File: src/rtl/ecall_stat_unit.sv
// ecall service decode (halt/step, display channels) and PC enable.
// Ports: clk/rst, ecall/svc/arg, jump/branch_taken, go, clr, led_sel -> pc_en/halted/led_out/counters.
module ecall_stat_unit #(
  parameter int DATA_W     = 32,
  parameter int NUM_CH     = 4,
  parameter int CNT_W      = 32,
  parameter int HALT_CODE  = 10,
  parameter int PRINT_BASE = 1,
  localparam int SEL_W     = (NUM_CH > 1) ? $clog2(NUM_CH) : 1
) (
  input  logic              clk,
  input  logic              rst,
  input  logic              ecall,
  input  logic [DATA_W-1:0] svc,
  input  logic [DATA_W-1:0] arg,
  input  logic              jump,
  input  logic              branch_taken,
  input  logic              go,
  input  logic              clr,
  input  logic [SEL_W-1:0]  led_sel,
  output logic              pc_en,
  output logic              halted,
  output logic [DATA_W-1:0] led_out,
  output logic [CNT_W-1:0]  cycle_cnt,
  output logic [CNT_W-1:0]  jump_cnt,
  output logic [CNT_W-1:0]  branch_cnt
);

  localparam logic [1:0] RUN  = 2'd0;
  localparam logic [1:0] HALT = 2'd1;
  localparam logic [1:0] STEP = 2'd2;

  logic [1:0] state;
  logic [1:0] state_nx;

  logic g1;
  logic g2;
  logic g3;
  logic go_rise;

  logic halt_req;
  logic [NUM_CH-1:0] wr;
  logic [DATA_W-1:0] ch [NUM_CH];

  // Resume button: two-flop synchroniser plus an edge detector.
  always_ff @(posedge clk or negedge rst) begin
    if (!rst) begin
      g1 <= 1'b0;
      g2 <= 1'b0;
      g3 <= 1'b0;
    end else begin
      g1 <= go;
      g2 <= g1;
      g3 <= g2;
    end
  end

  assign go_rise  = g2 & ~g3;
  assign halt_req = ecall & (svc == DATA_W'(HALT_CODE));

  always_comb begin
    state_nx = state;
    pc_en    = 1'b1;
    case (state)
      RUN: begin
        if (halt_req) begin
          pc_en    = 1'b0;
          state_nx = HALT;
        end
      end
      HALT: begin
        pc_en = 1'b0;
        if (go_rise) state_nx = STEP;
      end
      // The PC advances past the halting ecall here,
      // so halt_req is deliberately not looked at.
      STEP: begin
        pc_en    = 1'b1;
        state_nx = RUN;
      end
      default: begin
        pc_en    = 1'b1;
        state_nx = RUN;
      end
    endcase
  end

  always_ff @(posedge clk or negedge rst) begin
    if (!rst) state <= RUN;
    else      state <= state_nx;
  end

  assign halted = (state == HALT);

  // Display writes only from RUN; one compare per channel.
  always_comb begin
    wr = '0;
    for (int i = 0; i < NUM_CH; i++) begin
      wr[i] = (state == RUN) & ecall &
              (svc == DATA_W'(PRINT_BASE + i));
    end
  end

  always_ff @(posedge clk or negedge rst) begin
    if (!rst) begin
      for (int i = 0; i < NUM_CH; i++) ch[i] <= '0;
    end else begin
      for (int i = 0; i < NUM_CH; i++) begin
        if (wr[i]) ch[i] <= arg;
      end
    end
  end

  // Out-of-range selects fall through to zero.
  always_comb begin
    led_out = '0;
    for (int i = 0; i < NUM_CH; i++) begin
      if (led_sel == SEL_W'(i)) led_out = ch[i];
    end
  end

  function automatic logic [CNT_W-1:0] sat_inc(
    input logic [CNT_W-1:0] v
  );
    return (&v) ? v : v + CNT_W'(1);
  endfunction

  always_ff @(posedge clk or negedge rst) begin
    if (!rst) begin
      cycle_cnt  <= '0;
      jump_cnt   <= '0;
      branch_cnt <= '0;
    end else if (clr) begin
      cycle_cnt  <= '0;
      jump_cnt   <= '0;
      branch_cnt <= '0;
    end else if (pc_en) begin
      cycle_cnt <= sat_inc(cycle_cnt);
      if (jump)         jump_cnt   <= sat_inc(jump_cnt);
      if (branch_taken) branch_cnt <= sat_inc(branch_cnt);
    end
  end

endmodule

File: config.mk
export PLATFORM = asap7
export DESIGN_NAME = ecall_stat_unit
export DESIGN_NICKNAME = d
export VERILOG_FILES = /design/src/rtl/ecall_stat_unit.sv
export SDC_FILE = /design/constraint.sdc
export NUM_CORES = 1
export LEC_CHECK = 0
export ABC_AREA = 1
export BUFFER_PORTS_ARGS = -buffer_cell BUFx2_ASAP7_75t_R
export CORE_AREA = 1 1 23.2 23.4
export CORNER = TC
export DETAILED_ROUTE_END_ITERATION = 16
export DIE_AREA = 0 0 24.2 24.4
export PLACE_DENSITY = 0.68
export REMOVE_ABC_BUFFERS = 1
export SLEW_MARGIN = 20
export SYNTH_ARGS = -nofsm -noshare
export SYNTH_HDL_FRONTEND = slang
export SYNTH_SLANG_ARGS = --single-unit
export TNS_END_PERCENT = 20
File: constraint.sdc
# times in ps, capacitances in fF
create_clock -name clk -period 340 [get_ports clk]
set_input_delay 17 -clock clk [delete_from_list [all_inputs] [get_ports clk]]
set_output_delay 17 -clock clk [all_outputs]
set_load 5 [all_outputs]
-- After elaboration in Yosys (flattened, before gate mapping)
Index checks and enable logic that the tools add are counted.
- $add $sub $neg: 3
- equal/unequal tests: 14
- mux-type cells: 20
- bitwise gates (word level): 8
- reduce and logical (&&, ||, !) cells: 12
- operators by type and width (operator ; count):
    $mux W32 ; 15
    $add A32 B1 Y32 const B ; 3
    $reduce_and A32 Y1 ; 3
    $eq A32 B2 Y1 const B ; 2
    $eq A32 B1 Y1 const B ; 1
    $eq A32 B3 Y1 const B ; 1
    $eq A32 B4 Y1 const B ; 1
    $ne A2 B2 Y1 const B ; 4
    $and A1 B1 Y1 ; 7
    $reduce_and A3 Y1 ; 2
    $reduce_bool A2 Y1 ; 3
    $eq A2 B1 Y1 const B ; 2
    $eq A2 B2 Y1 const B ; 2
    $logic_not A2 Y1 ; 2
    $mux W2 ; 2
    $pmux W2 S2 ; 1
    $reduce_and A2 Y1 ; 2
    $ne A2 B1 Y1 const B ; 1
    $pmux W1 S2 ; 1
    $mux W1 ; 1
    $not A1 Y1 ; 1
- flip-flop bits (word level): 229
- input port bits: 73
- output and inout bits: 130
- logic and storage cells: 68

-- Logic depth before layout (Yosys ltp)
Gate-level depths: netlist of the first run.
- depth after elaboration: 6
- depth in mapped cells: 12
- mapped depth without buffers: 10

-- Worst setup path before layout of the first run
No wires, ideal clock.
- path kind: flip-flop to flip-flop
- start: register cycle_cnt[0]
- end: register cycle_cnt[2]
- setup time: 22.0 ps
- arrival time: 320.1 ps
- required time: 318.0 ps
- slack: -2.1 ps
- stages on the path, launching flop included: 10
- path buffers: 1
- clock period less this slack: 342.1 ps
- cell sequence: DFFASRHQNx1 NOR2x2 NAND2x2 NOR2x2 NAND3x2 NOR3x2 AOI21x1 BUFx6f NOR2x1 NOR2x2
- longest elaborated chain between the ends: 4
- elaborated cells on any way between the ends: 7
- classes of those cells: add/sub: 1; eq/ne: 1; mux: 3; reduce/logical: 2
- ends and longest elaborated chain (element ; line ; text):
    start, declared ; 24 ; output logic [CNT_W-1:0] cycle_cnt,
    start signal, assigned ; 138 ; cycle_cnt <= sat_inc(cycle_cnt);
    $add A32 B1 Y32 ; 125 ; return (&v) ? v : v + CNT_W'(1);
    $mux W32 ; 125 ;
    $mux W32 ; 137 ; end else if (pc_en) begin
    $mux W32 ; 133 ; end else if (clr) begin
Several ways; a longest one is shown, not always the timed one. The select of a mux whose other input is x is not followed.
A chain may end at the register's enable or synchronous reset.

-- Worst setup path in the final report of the first run
- start: register cycle_cnt[5]
- end: register cycle_cnt[0]
- longest elaborated chain between the ends: 3
- ends and longest elaborated chain (element ; line):
    $reduce_and A32 Y1 ; 125
    $ne A2 B2 Y1 (no source line) ; n/a
    $reduce_and A2 Y1 (no source line) ; n/a
No other way between the ends.

==> flow_summary.json, run 1 <==
{
  "status": "finished, final reports clean",
  "detailedPlacementHpwl_um": 3380,
  "area_delta_synth_final_pct": 20.0,
  "avg_inst_size_synth_um2": 0.126,
  "grt_max_degree": 74,
  "post-route-util": 0.537,
  "drv_cap": 0,
  "crit_path_max_fanout": 21,
  "family_of_cells_with_the_greatest_summed_delay_on_the_critical_path": "simple AND/OR/NAND/NOR gates",
  "layout_common_cells": "NAND2x1 (351), BUFx2 (287), INVx1 (280)",
  "report.final.setup_viol": 0,
  "sum_of_negative_setup_slack_ps": 0,
  "clkSlewWorstSetupHoldPaths_ps": 19,
  "final.setup_skew_ps": 7.92,
  "gp_congestion": 0.560,
  "max_freq_mhz": 3040,
  "clock_root_buffer": "BUFx8",
  "cp_slowest_cell": "DFFASRHQNx1",
  "core_area_um2": 490,
  "postSynthCellCount": 1738,
  "share_seq_of_total_power": 0.383,
  "share_clk_of_total_power": 0.455,
  "portBuffers": 202,
  "final_min_period_ps": 329,
  "p_leak_nw": 210,
  "initial_core_util": 0.447,
  "drt.antenna.violating_nets": 0,
  "finalNetCount": 2334,
  "synth_area_leader_cell": "DFFASRHQNx1",
  "setup.worst_path.end_class": "register",
  "dp_cells": 2304,
  "fp.dieArea_um2": 590,
  "switching_share": 0.324,
  "synth_largest_type_area_fraction": 0.396,
  "cp_cell_sequence": "NOR2x1 > NAND2x1 > NOR2x2 > NAND3x2 > NOR3x2 > AOI21x1 > BUFx10 > XOR2x2 > NOR2x1",
  "tritoncts.num_buffers": 16,
  "die_h_um": 24.4,
  "clock-sinks": 229,
  "cell_area_after_synthesis_um2": 219,
  "drt_pre_antenna_iters": 3,
  "synth.lib_cells_used.distinct": 35,
  "grt-ovfl-total": 0,
  "finalCritPeriodShare": 0.967,
  "maxSlewViolCount": 0,
  "crit_path_start_kind": "register",
  "async_sr_flop_fraction": 1.00,
  "tightestPinTransition_ps": 185,
  "fin_area_um2": 263,
  "placement_rows": 82,
  "synthTopCellsByArea": "DFFASRHQNx1 (40%), NAND2x1 (14%), NOR2x1 (6.5%)",
  "remaining_drc_errors": 0,
  "top_ff_cell_synth": "DFFASRHQNx1",
  "grt_usage": 0.101,
  "clk_latency_ps": 86,
  "via_cell_ratio": 6.77,
  "power.net_switching_mw": 0.478,
  "route.final.wire_length_um": 5000,
  "detailroute.via_count": 16500,
  "critical-path-max-stage-delay_ps": 63,
  "finalHoldViolCount": 0,
  "setup_repair_after_global_routing_missed_its_margin": "false",
  "via_count_of_the_first_global_routing_pass": 15500,
  "critical_path_class": "register to register",
  "cts_max_path_buffers": 3,
  "stdcell_count": 2435,
  "power.density_cell_area_nw_per_um2": 5600,
  "endpoint_arrival_time_on_the_critical_path_ps": 389,
  "p_total_mw": 1.47,
  "final_layout_size_suffix_gt1_frac": 0.236,
  "slew_headroom": 0.421,
  "io_pins": 203,
  "min_path_type": "input port to register",
  "power_report.internal_total_mw": 0.995,
  "worst_ep_required_time_ps": 400,
  "power_frac_comb": 0.163,
  "critical-path-top-cell-by-count": "NOR2x1",
  "worst-path-buf-inv": 1,
  "detail_route.iter0.violations": 265,
  "ir_worst_vdd_v": 0.00336,
  "yosys_warnings": 1,
  "post_drt_wl_per_cell_um": 2.05,
  "mostFrequentLayoutCell": "NAND2x1",
  "grt_pass1_wl_um": 7820,
  "seq_area_frac_synth": 0.396,
  "antenna_cells_inserted": 0,
  "cts_max_level": 1,
  "ys_ff_latch": 229,
  "tritoncts": "done",
  "total_cell_area_at_the_placement_stage_um2": 248,
  "die_x_um": 24.2
}
-- final timing paths --
check | startpoint | to | slack (ps) | cells after the start
worst min register to register | g1$_DFF_PN0_ | g2$_DFF_PN0_ | 47 | 1
min in group asynchronous | rst | branch_cnt[2]$_DFFE_PN0P_ | 14 | 6
worst max register to register | cycle_cnt[5]$_DFFE_PN0P_ | cycle_cnt[0]$_DFFE_PN0P_ | 11 | 9
worst min-delay path | branch_taken | branch_cnt[19]$_DFFE_PN0P_ | 3 | 6
max in group asynchronous | rst | ch[77]$_DFFE_PN0P_ | 255 | 6
worst max-delay path | cycle_cnt[5]$_DFFE_PN0P_ | cycle_cnt[0]$_DFFE_PN0P_ | 11 | 9
-- kinds of logic (layout without fill, tap and decap cells) --
| family | count (synthesis) | in the layout | share of synthesized area |
|---|---|---|---|
| other cells | 1 | 229 | 0.000199 |
| xor+xnor | 46 | 46 | 0.0336 |
| compound gates | 337 | 337 | 0.163 |
| simple gates | 747 | 747 | 0.317 |
| buf+inv | 378 | 683 | 0.0907 |
| flops | 229 | 229 | 0.396 |
-- what timing repair did --
item,CTS,global route
pin swaps,0,8
hold buffers,83,1
setup buffers,1,18
hold endpoints to repair,217,2
setup endpoints to repair,2,78
-- cell usage after synthesis (20+ instances only) --
cell type / instances
DFFASRHQNx1: 229
AO22x1: 24
BUFx2: 75
INVx1: 282
OAI21x1: 32
AOI21x1: 69
AO21x1: 160
OA22x2: 21
OR3x1: 101
AND3x1: 45
AND2x2: 25
XOR2x2: 46
NAND3x1: 20
NAND2x1: 352
OA21x2: 21
NOR2x1: 163
-- flip-flops by register name (all words and copies together) (netlist names) --
name / cells
branch_cnt: 32
ch: 128
cycle_cnt: 32
g1: 1
g2: 1
g3: 1
jump_cnt: 32
state: 2
-- metrics by stage --
| step | setup slack, ps | hold slack (ps) |
|---|---|---|
| after floorplan | -91.7 | -4.16 |
| after global placement | 3.51 | 21.6 |
| after detailed placement | -2.23 | 21.7 |
| after CTS | 0.340 | 1.58 |
| after global routing | 2.17 | 3.18 |
| final | 11.2 | 3.45 |
-- area by class of cell --
type / count / area [um^2]
Fill cell: 2605 / 227
Sequential cell: 229 / 86.8
Clock inverter: 6 / 1.31
Clock buffer: 22 / 5.61
Tap cell: 164 / 4.78
Timing Repair Buffer: 364 / 28.9
Multi-Input combinational cell: 1130 / 113
Inverter: 291 / 12.9
Tie cell: 229 / 10.0
-- metal layers --
metal	wire length (um)	vias to the layer above	track usage
M4	502	130	0.0223
M2	1800	9152	0.232
M7	0	-	0
M5	131	0	0.0169
M3	2560	937	0.218
M6	0	0	0
M1	-	6256	-
-- worst min-delay path, cell delays in order --
cell     delay [ps]
BUFx2            17
OAI21x1          10
NOR3x1           13
BUFx6f           23
NAND2x1          14
NAND2x1           8
-- power groups by stage --
stage                     registers, mW  clock network, mW  logic (mW)
final                             0.564              0.670       0.240
after detailed placement          0.578                  0       0.223
after global placement            0.578                  0       0.222
after CTS                         0.564              0.681       0.239
after global routing              0.563              0.704       0.252
after floorplan                   0.579                  0       0.133
Power figures use the tool's default switching activity.
==> run 2, diff against run 1 <==
PLACE_DENSITY = 0.66   (was 0.68)
clock period = 350 ps   (was 340 ps; I/O delays follow)
==> run 2 against run 1 <==
Sequential share of layout area rose by 0.43 points. Clock power fell by 3%. Largest cell class unchanged. Flip-flop and latch count did not move. Wire length did not move. Highest routed layer unchanged. Clock skew fell by 0.47 ps. Core utilization fell by 0.70 points.
==> flow_summary.json, run 2 (synthesized netlist as in run 1, its figures left out) <==
{
  "report.final.setup_viol": 0,
  "post-route-util": 0.530,
  "clock-sinks": 229,
  "grt_pass1_wl_um": 7880,
  "grt-ovfl-total": 0,
  "remaining_drc_errors": 0,
  "drv_cap": 0,
  "grt_usage": 0.102,
  "die_x_um": 24.2,
  "detailroute.via_count": 16200,
  "setup.worst_path.end_class": "register",
  "worst_ep_required_time_ps": 426,
  "finalCritPeriodShare": 0.961,
  "drt.antenna.violating_nets": 0,
  "p_leak_nw": 204,
  "power_report.internal_total_mw": 0.967,
  "clk_latency_ps": 86,
  "fillers": 2703,
  "detailedPlacementHpwl_um": 3350,
  "regToRegStartpoint": "cycle_cnt[0]$_DFFE_PN0P_",
  "sum_of_negative_setup_slack_ps": 0,
  "cts_max_level": 1,
  "maxSlewViolCount": 0,
  "placement_rows": 82,
  "route.final.wire_length_um": 5000,
  "switching_share": 0.323,
  "layout_common_cells": "NAND2x1 (352), BUFx2 (287), INVx1 (281)",
  "cts_setup_buffers": 0,
  "share_clk_of_total_power": 0.456,
  "finalNetCount": 2304,
  "power.net_switching_mw": 0.461,
  "tritoncts": "done",
  "grt_max_degree": 97,
  "fp.dieArea_um2": 590,
  "via_count_of_the_first_global_routing_pass": 15300,
  "crit_path_max_fanout": 26,
  "via_cell_ratio": 6.74,
  "m2_routed_length_um": 1910,
  "die_h_um": 24.4,
  "tritoncts.num_buffers": 16,
  "detail_route.iter0.violations": 325,
  "antenna_cells_inserted": 0,
  "max_freq_mhz": 2970,
  "core_area_um2": 490,
  "initial_core_util": 0.447,
  "final.setup_skew_ps": 7.45,
  "tightestPinTransition_ps": 170,
  "dp_cells": 2290,
  "portBuffers": 202,
  "clkSlewWorstSetupHoldPaths_ps": 16,
  "setup_repair_after_global_routing_missed_its_margin": "false",
  "stdcell_count": 2405,
  "fin_area_um2": 260,
  "power_frac_comb": 0.159,
  "drt_pre_antenna_iters": 4,
  "post_drt_wl_per_cell_um": 2.08,
  "crit_path_start": "cycle_cnt[0]$_DFFE_PN0P_",
  "mostFrequentLayoutCell": "NAND2x1",
  "critical_path_class": "register to register",
  "endpoint_arrival_time_on_the_critical_path_ps": 412,
  "cts_max_path_buffers": 3,
  "finalHoldViolCount": 0,
  "clock_root_buffer": "BUFx8",
  "share_seq_of_total_power": 0.385,
  "min_path_type": "input port to register",
  "dr_wl_m4_um": 492,
  "topmost_layer_with_routed_signal_wires": "M5",
  "total_cell_area_at_the_placement_stage_um2": 247,
  "top_register": "ch",
  "slew_headroom": 0.467,
  "final_layout_size_suffix_gt1_frac": 0.224,
  "io_pins": 203,
  "hold_path_startpoint": "arg[30]",
  "status": "finished, final reports clean",
  "area_delta_synth_final_pct": 18.4,
  "final_min_period_ps": 336,
  "crit_path_start_kind": "register",
  "power.density_cell_area_nw_per_um2": 5500,
  "m3WireLength_um": 2470,
  "gp_congestion": 0.554,
  "ir_worst_vdd_v": 0.00333,
  "largest_register_ffs": 128
}
[run 2: cell types whose count changed in the layout (fill, tap and decap cells not counted), moves of 2 or more]
cell,before,now
INVx3,1,3
BUFx3,62,29
CKINVDCx5p33,2,0
INVx4,0,2
[run 2: final cells by class]
class | instances | area (um^2) | area share
clock buffer | 21 | 5.64 | 0.0217
clock inverter | 7 | 0.642 | 0.00247
inverter | 291 | 12.9 | 0.0496
multi-input combinational | 1130 | 113 | 0.434
sequential | 229 | 86.8 | 0.334
tap | 164 | 4.78 | 0.0184
tie | 229 | 10.0 | 0.0386
timing repair buffer | 334 | 26.3 | 0.101
[run 2: worst paths after layout]
| kind | slack (ps) | end | cells after the start |
|---|---|---|---|
| max | 14 | cycle_cnt[9]$_DFFE_PN0P_ | 10 |
| min | 6 | ch[94]$_DFFE_PN0P_ | 6 |
| max reg2reg | 14 | cycle_cnt[9]$_DFFE_PN0P_ | 10 |
| min reg2reg | 46 | g2$_DFF_PN0_ | 1 |
| max in group asynchronous | 290 | jump_cnt[8]$_DFFE_PN0P_ | 5 |
| min in group asynchronous | 8 | ch[82]$_DFFE_PN0P_ | 5 |
[run 2: metal layers]
| metal | track usage | vias up |
|---|---|---|
| M6 | 0 | 0 |
| M4 | 0.0223 | 141 |
| M7 | 0 | - |
| M1 | - | 6195 |
| M3 | 0.214 | 908 |
| M5 | 0.0156 | 0 |
| M2 | 0.242 | 8967 |
[run 2: power groups by stage]
stage | Clock (mW) | Sequential, mW | Combinational (mW)
after floorplan | 0 | 0.562 | 0.129
after global placement | 0 | 0.563 | 0.211
after detailed placement | 0 | 0.563 | 0.212
after CTS | 0.661 | 0.550 | 0.228
after global routing | 0.684 | 0.549 | 0.240
final | 0.651 | 0.549 | 0.228
[run 2: through the flow]
stage	power, mW	hold WS [ps]	setup WS, ps
finish	1.43	5.55	13.6
global route	1.47	3.09	0.735
CTS	1.44	1.08	11.0
detailed placement	0.775	23.0	15.0
global placement	0.774	23.1	20.9
floorplan	0.692	-3.66	-82.2
[run 2: critical path, stage by stage, from the launching register on]
cell         delay (ps)
DFFASRHQNx1          78
NOR2x2               31
NAND2x2              23
NOR2x2               22
NAND3x2              31
NOR2x1               24
NAND2x1              17
OAI21x1              12
BUFx6f               31
OAI21x1              28
NOR2x2               12
[run 2: timing repair]
item / CTS / global route
hold endpoints to repair: 227 / 2
hold buffers: 86 / 1
endpoints found under the setup margin: 0 / 13
==> run 3, diff against run 2 <==
BUFFER_PORTS_ARGS = unset   (was -buffer_cell BUFx2_ASAP7_75t_R)
DONT_BUFFER_PORTS = 1   (was unset)
PLACE_DENSITY = 0.62   (was 0.66)
==> run 3 against run 2 <==
Maximum frequency shrank 1.6%. Largest cell class unchanged. Core utilization is 0.72 points lower. Register-to-register slack got worse by 5 ps. Power decreased by 0.67%. Die area stayed put. Global-route usage rose by 0.082 points.
==> flow_summary.json, run 3 (synthesized netlist as in run 1, its figures left out) <==
{
  "core_area_um2": 490,
  "final_layout_size_suffix_gt1_frac": 0.201,
  "power.density_cell_area_nw_per_um2": 5540,
  "finalNetCount": 2238,
  "finalCritPeriodShare": 0.977,
  "cp_cell_sequence": "AND3x1 > AND3x1 > AND3x1 > NAND2x2 > BUFx6f > OR3x1 > BUFx2 > NAND2x1 > BUFx2",
  "detail_route.iter0.violations": 251,
  "clock-sinks": 229,
  "clk_latency_ps": 87,
  "layout_setup_ws_ps": 8.21,
  "die_h_um": 24.4,
  "post_drt_wl_per_cell_um": 2.17,
  "ir_worst_vdd_v": 0.00375,
  "min_path_type": "input port to register",
  "stdcell_count": 2338,
  "via_cell_ratio": 6.87,
  "tightestPinTransition_ps": 184,
  "endpoint_arrival_time_on_the_critical_path_ps": 408,
  "status": "finished, final reports clean",
  "critical-path-max-stage-delay_ps": 66,
  "max_freq_mhz": 2930,
  "largest_register_ffs": 128,
  "maxSlewViolCount": 0,
  "cts_max_path_buffers": 3,
  "final.setup_skew_ps": 9.70,
  "worst-path-buf-inv": 3,
  "tritoncts.num_buffers": 16,
  "critical-path-top-cell-by-count": "AND3x1",
  "gp_congestion": 0.548,
  "setup.worst_path.end": "ch[98]$_DFFE_PN0P_",
  "io_pins": 203,
  "drt.antenna.violating_nets": 0,
  "fp.dieArea_um2": 590,
  "finalHoldViolCount": 0,
  "grt-ovfl-total": 0,
  "crit_cells": 9,
  "p_total_mw": 1.42,
  "setup_repair_after_global_routing_missed_its_margin": "true",
  "die_x_um": 24.2,
  "worst_ep_required_time_ps": 416,
  "regToRegStartpoint": "state[1]$_DFFE_PN0P_",
  "detailedPlacementHpwl_um": 3310,
  "drv_cap": 0,
  "p_leak_nw": 203,
  "tritoncts": "done",
  "setup.reg_to_reg.worst_slack_ps": 8,
  "fin_hold_ws_ps": 0.150,
  "ff2ff_path_depth": 9,
  "cts_max_level": 1,
  "clkSlewWorstSetupHoldPaths_ps": 17,
  "setup.worst_path.end_class": "register",
  "layout_common_cells": "NAND2x1 (351), INVx1 (281), DFFASRHQNx1 (229), TIEHIx1 (229), BUFx2 (190)",
  "grt_usage": 0.103,
  "remaining_drc_errors": 0,
  "initial_core_util": 0.447,
  "fillers": 2633,
  "route.final.wire_length_um": 5070,
  "family_of_cells_with_the_greatest_summed_delay_on_the_critical_path": "simple AND/OR/NAND/NOR gates",
  "slew_headroom": 0.426,
  "critical_path.reg2reg.endpoint": "ch[98]$_DFFE_PN0P_",
  "area_delta_synth_final_pct": 16.8,
  "grt_pass1_wl_um": 7850,
  "report.final.setup_viol": 0,
  "crit_path_max_fanout": 33,
  "place_worst_setup_slack_ps": 2.13,
  "antenna_cells_inserted": 0,
  "top_register": "ch",
  "critical_path_class": "register to register",
  "via_count_of_the_first_global_routing_pass": 15100,
  "cp_slowest_cell": "DFFASRHQNx1",
  "clock_root_buffer": "BUFx8",
  "crit_path_start_kind": "register",
  "portBuffers": 0,
  "grt_max_degree": 150,
  "final_min_period_ps": 342,
  "mostFrequentLayoutCell": "NAND2x1",
  "drt_pre_antenna_iters": 4,
  "detailroute.via_count": 16100,
  "crit_path_start": "state[1]$_DFFE_PN0P_",
  "dp_cells": 2114,
  "placement_rows": 82
}
==> run 3: worst min path at each step <==
stage / start / end / slack (ps) / cells after the start
2_1_floorplan: rst / branch_cnt[0]$_DFFE_PN0P_ / -4 / 0
3_3_place_gp: rst / jump_cnt[17]$_DFFE_PN0P_ / -1 / 0
3_5_place_dp: rst / jump_cnt[21]$_DFFE_PN0P_ / -1 / 0
4_1_cts: arg[7] / ch[71]$_DFFE_PN0P_ / 0.05 / 6
5_1_grt: clr / cycle_cnt[19]$_DFFE_PN0P_ / 2 / 3
6_report: clr / cycle_cnt[19]$_DFFE_PN0P_ / 0.1 / 3
==> run 3: per-layer routing <==
layer	global-route usage	routed length, um	up-vias
M1	-	-	6061
M2	0.224	1770	8945
M3	0.224	2600	905
M4	0.0322	562	149
M5	0.0169	144	2
M6	0	0	2
M7	0	0	-
==> run 3: per-stage QoR <==
stage | utilization | cell area, um^2 | setup TNS, ps
detailed placement | 0.478 | 234 | 0
global route | 0.522 | 256 | -3.97
global placement | 0.478 | 234 | 0
floorplan | - | 222 | -13259
finish | 0.522 | 256 | 0
CTS | 0.520 | 255 | 0
==> run 3: layout make-up <==
type,instances,area [um^2],area share
clock buffer,25,6.14,0.0240
clock inverter,2,0.262,0.00102
inverter,291,12.9,0.0503
multi-input combinational,1130,113,0.440
sequential,229,86.8,0.339
tap,164,4.78,0.0187
tie,229,10.0,0.0391
timing repair buffer,268,22.6,0.0882
==> run 3: what timing repair did <==
| item | 4_1_cts | 5_1_grt |
|---|---|---|
| hold endpoints to repair | 443 | 13 |
| hold buffers | 188 | 2 |
| setup buffers | 0 | 6 |
| setup endpoints to repair | 0 | 56 |
==> run 3: worst reg2reg max path, stage by stage (launching register included) <==
cell,delay [ps]
DFFASRHQNx1,66
AND3x1,30
AND3x1,23
AND3x1,40
NAND2x2,25
BUFx6f,32
OR3x1,57
BUFx2,20
NAND2x1,10
BUFx2,19
==> run 3: power breakdown <==
| part | switching [mW] | internal (mW) |
|---|---|---|
| clock | 0.292 | 0.366 |
| combinational | 0.145 | 0.0677 |
| sequential | 0.00559 | 0.542 |
| total | 0.443 | 0.976 |
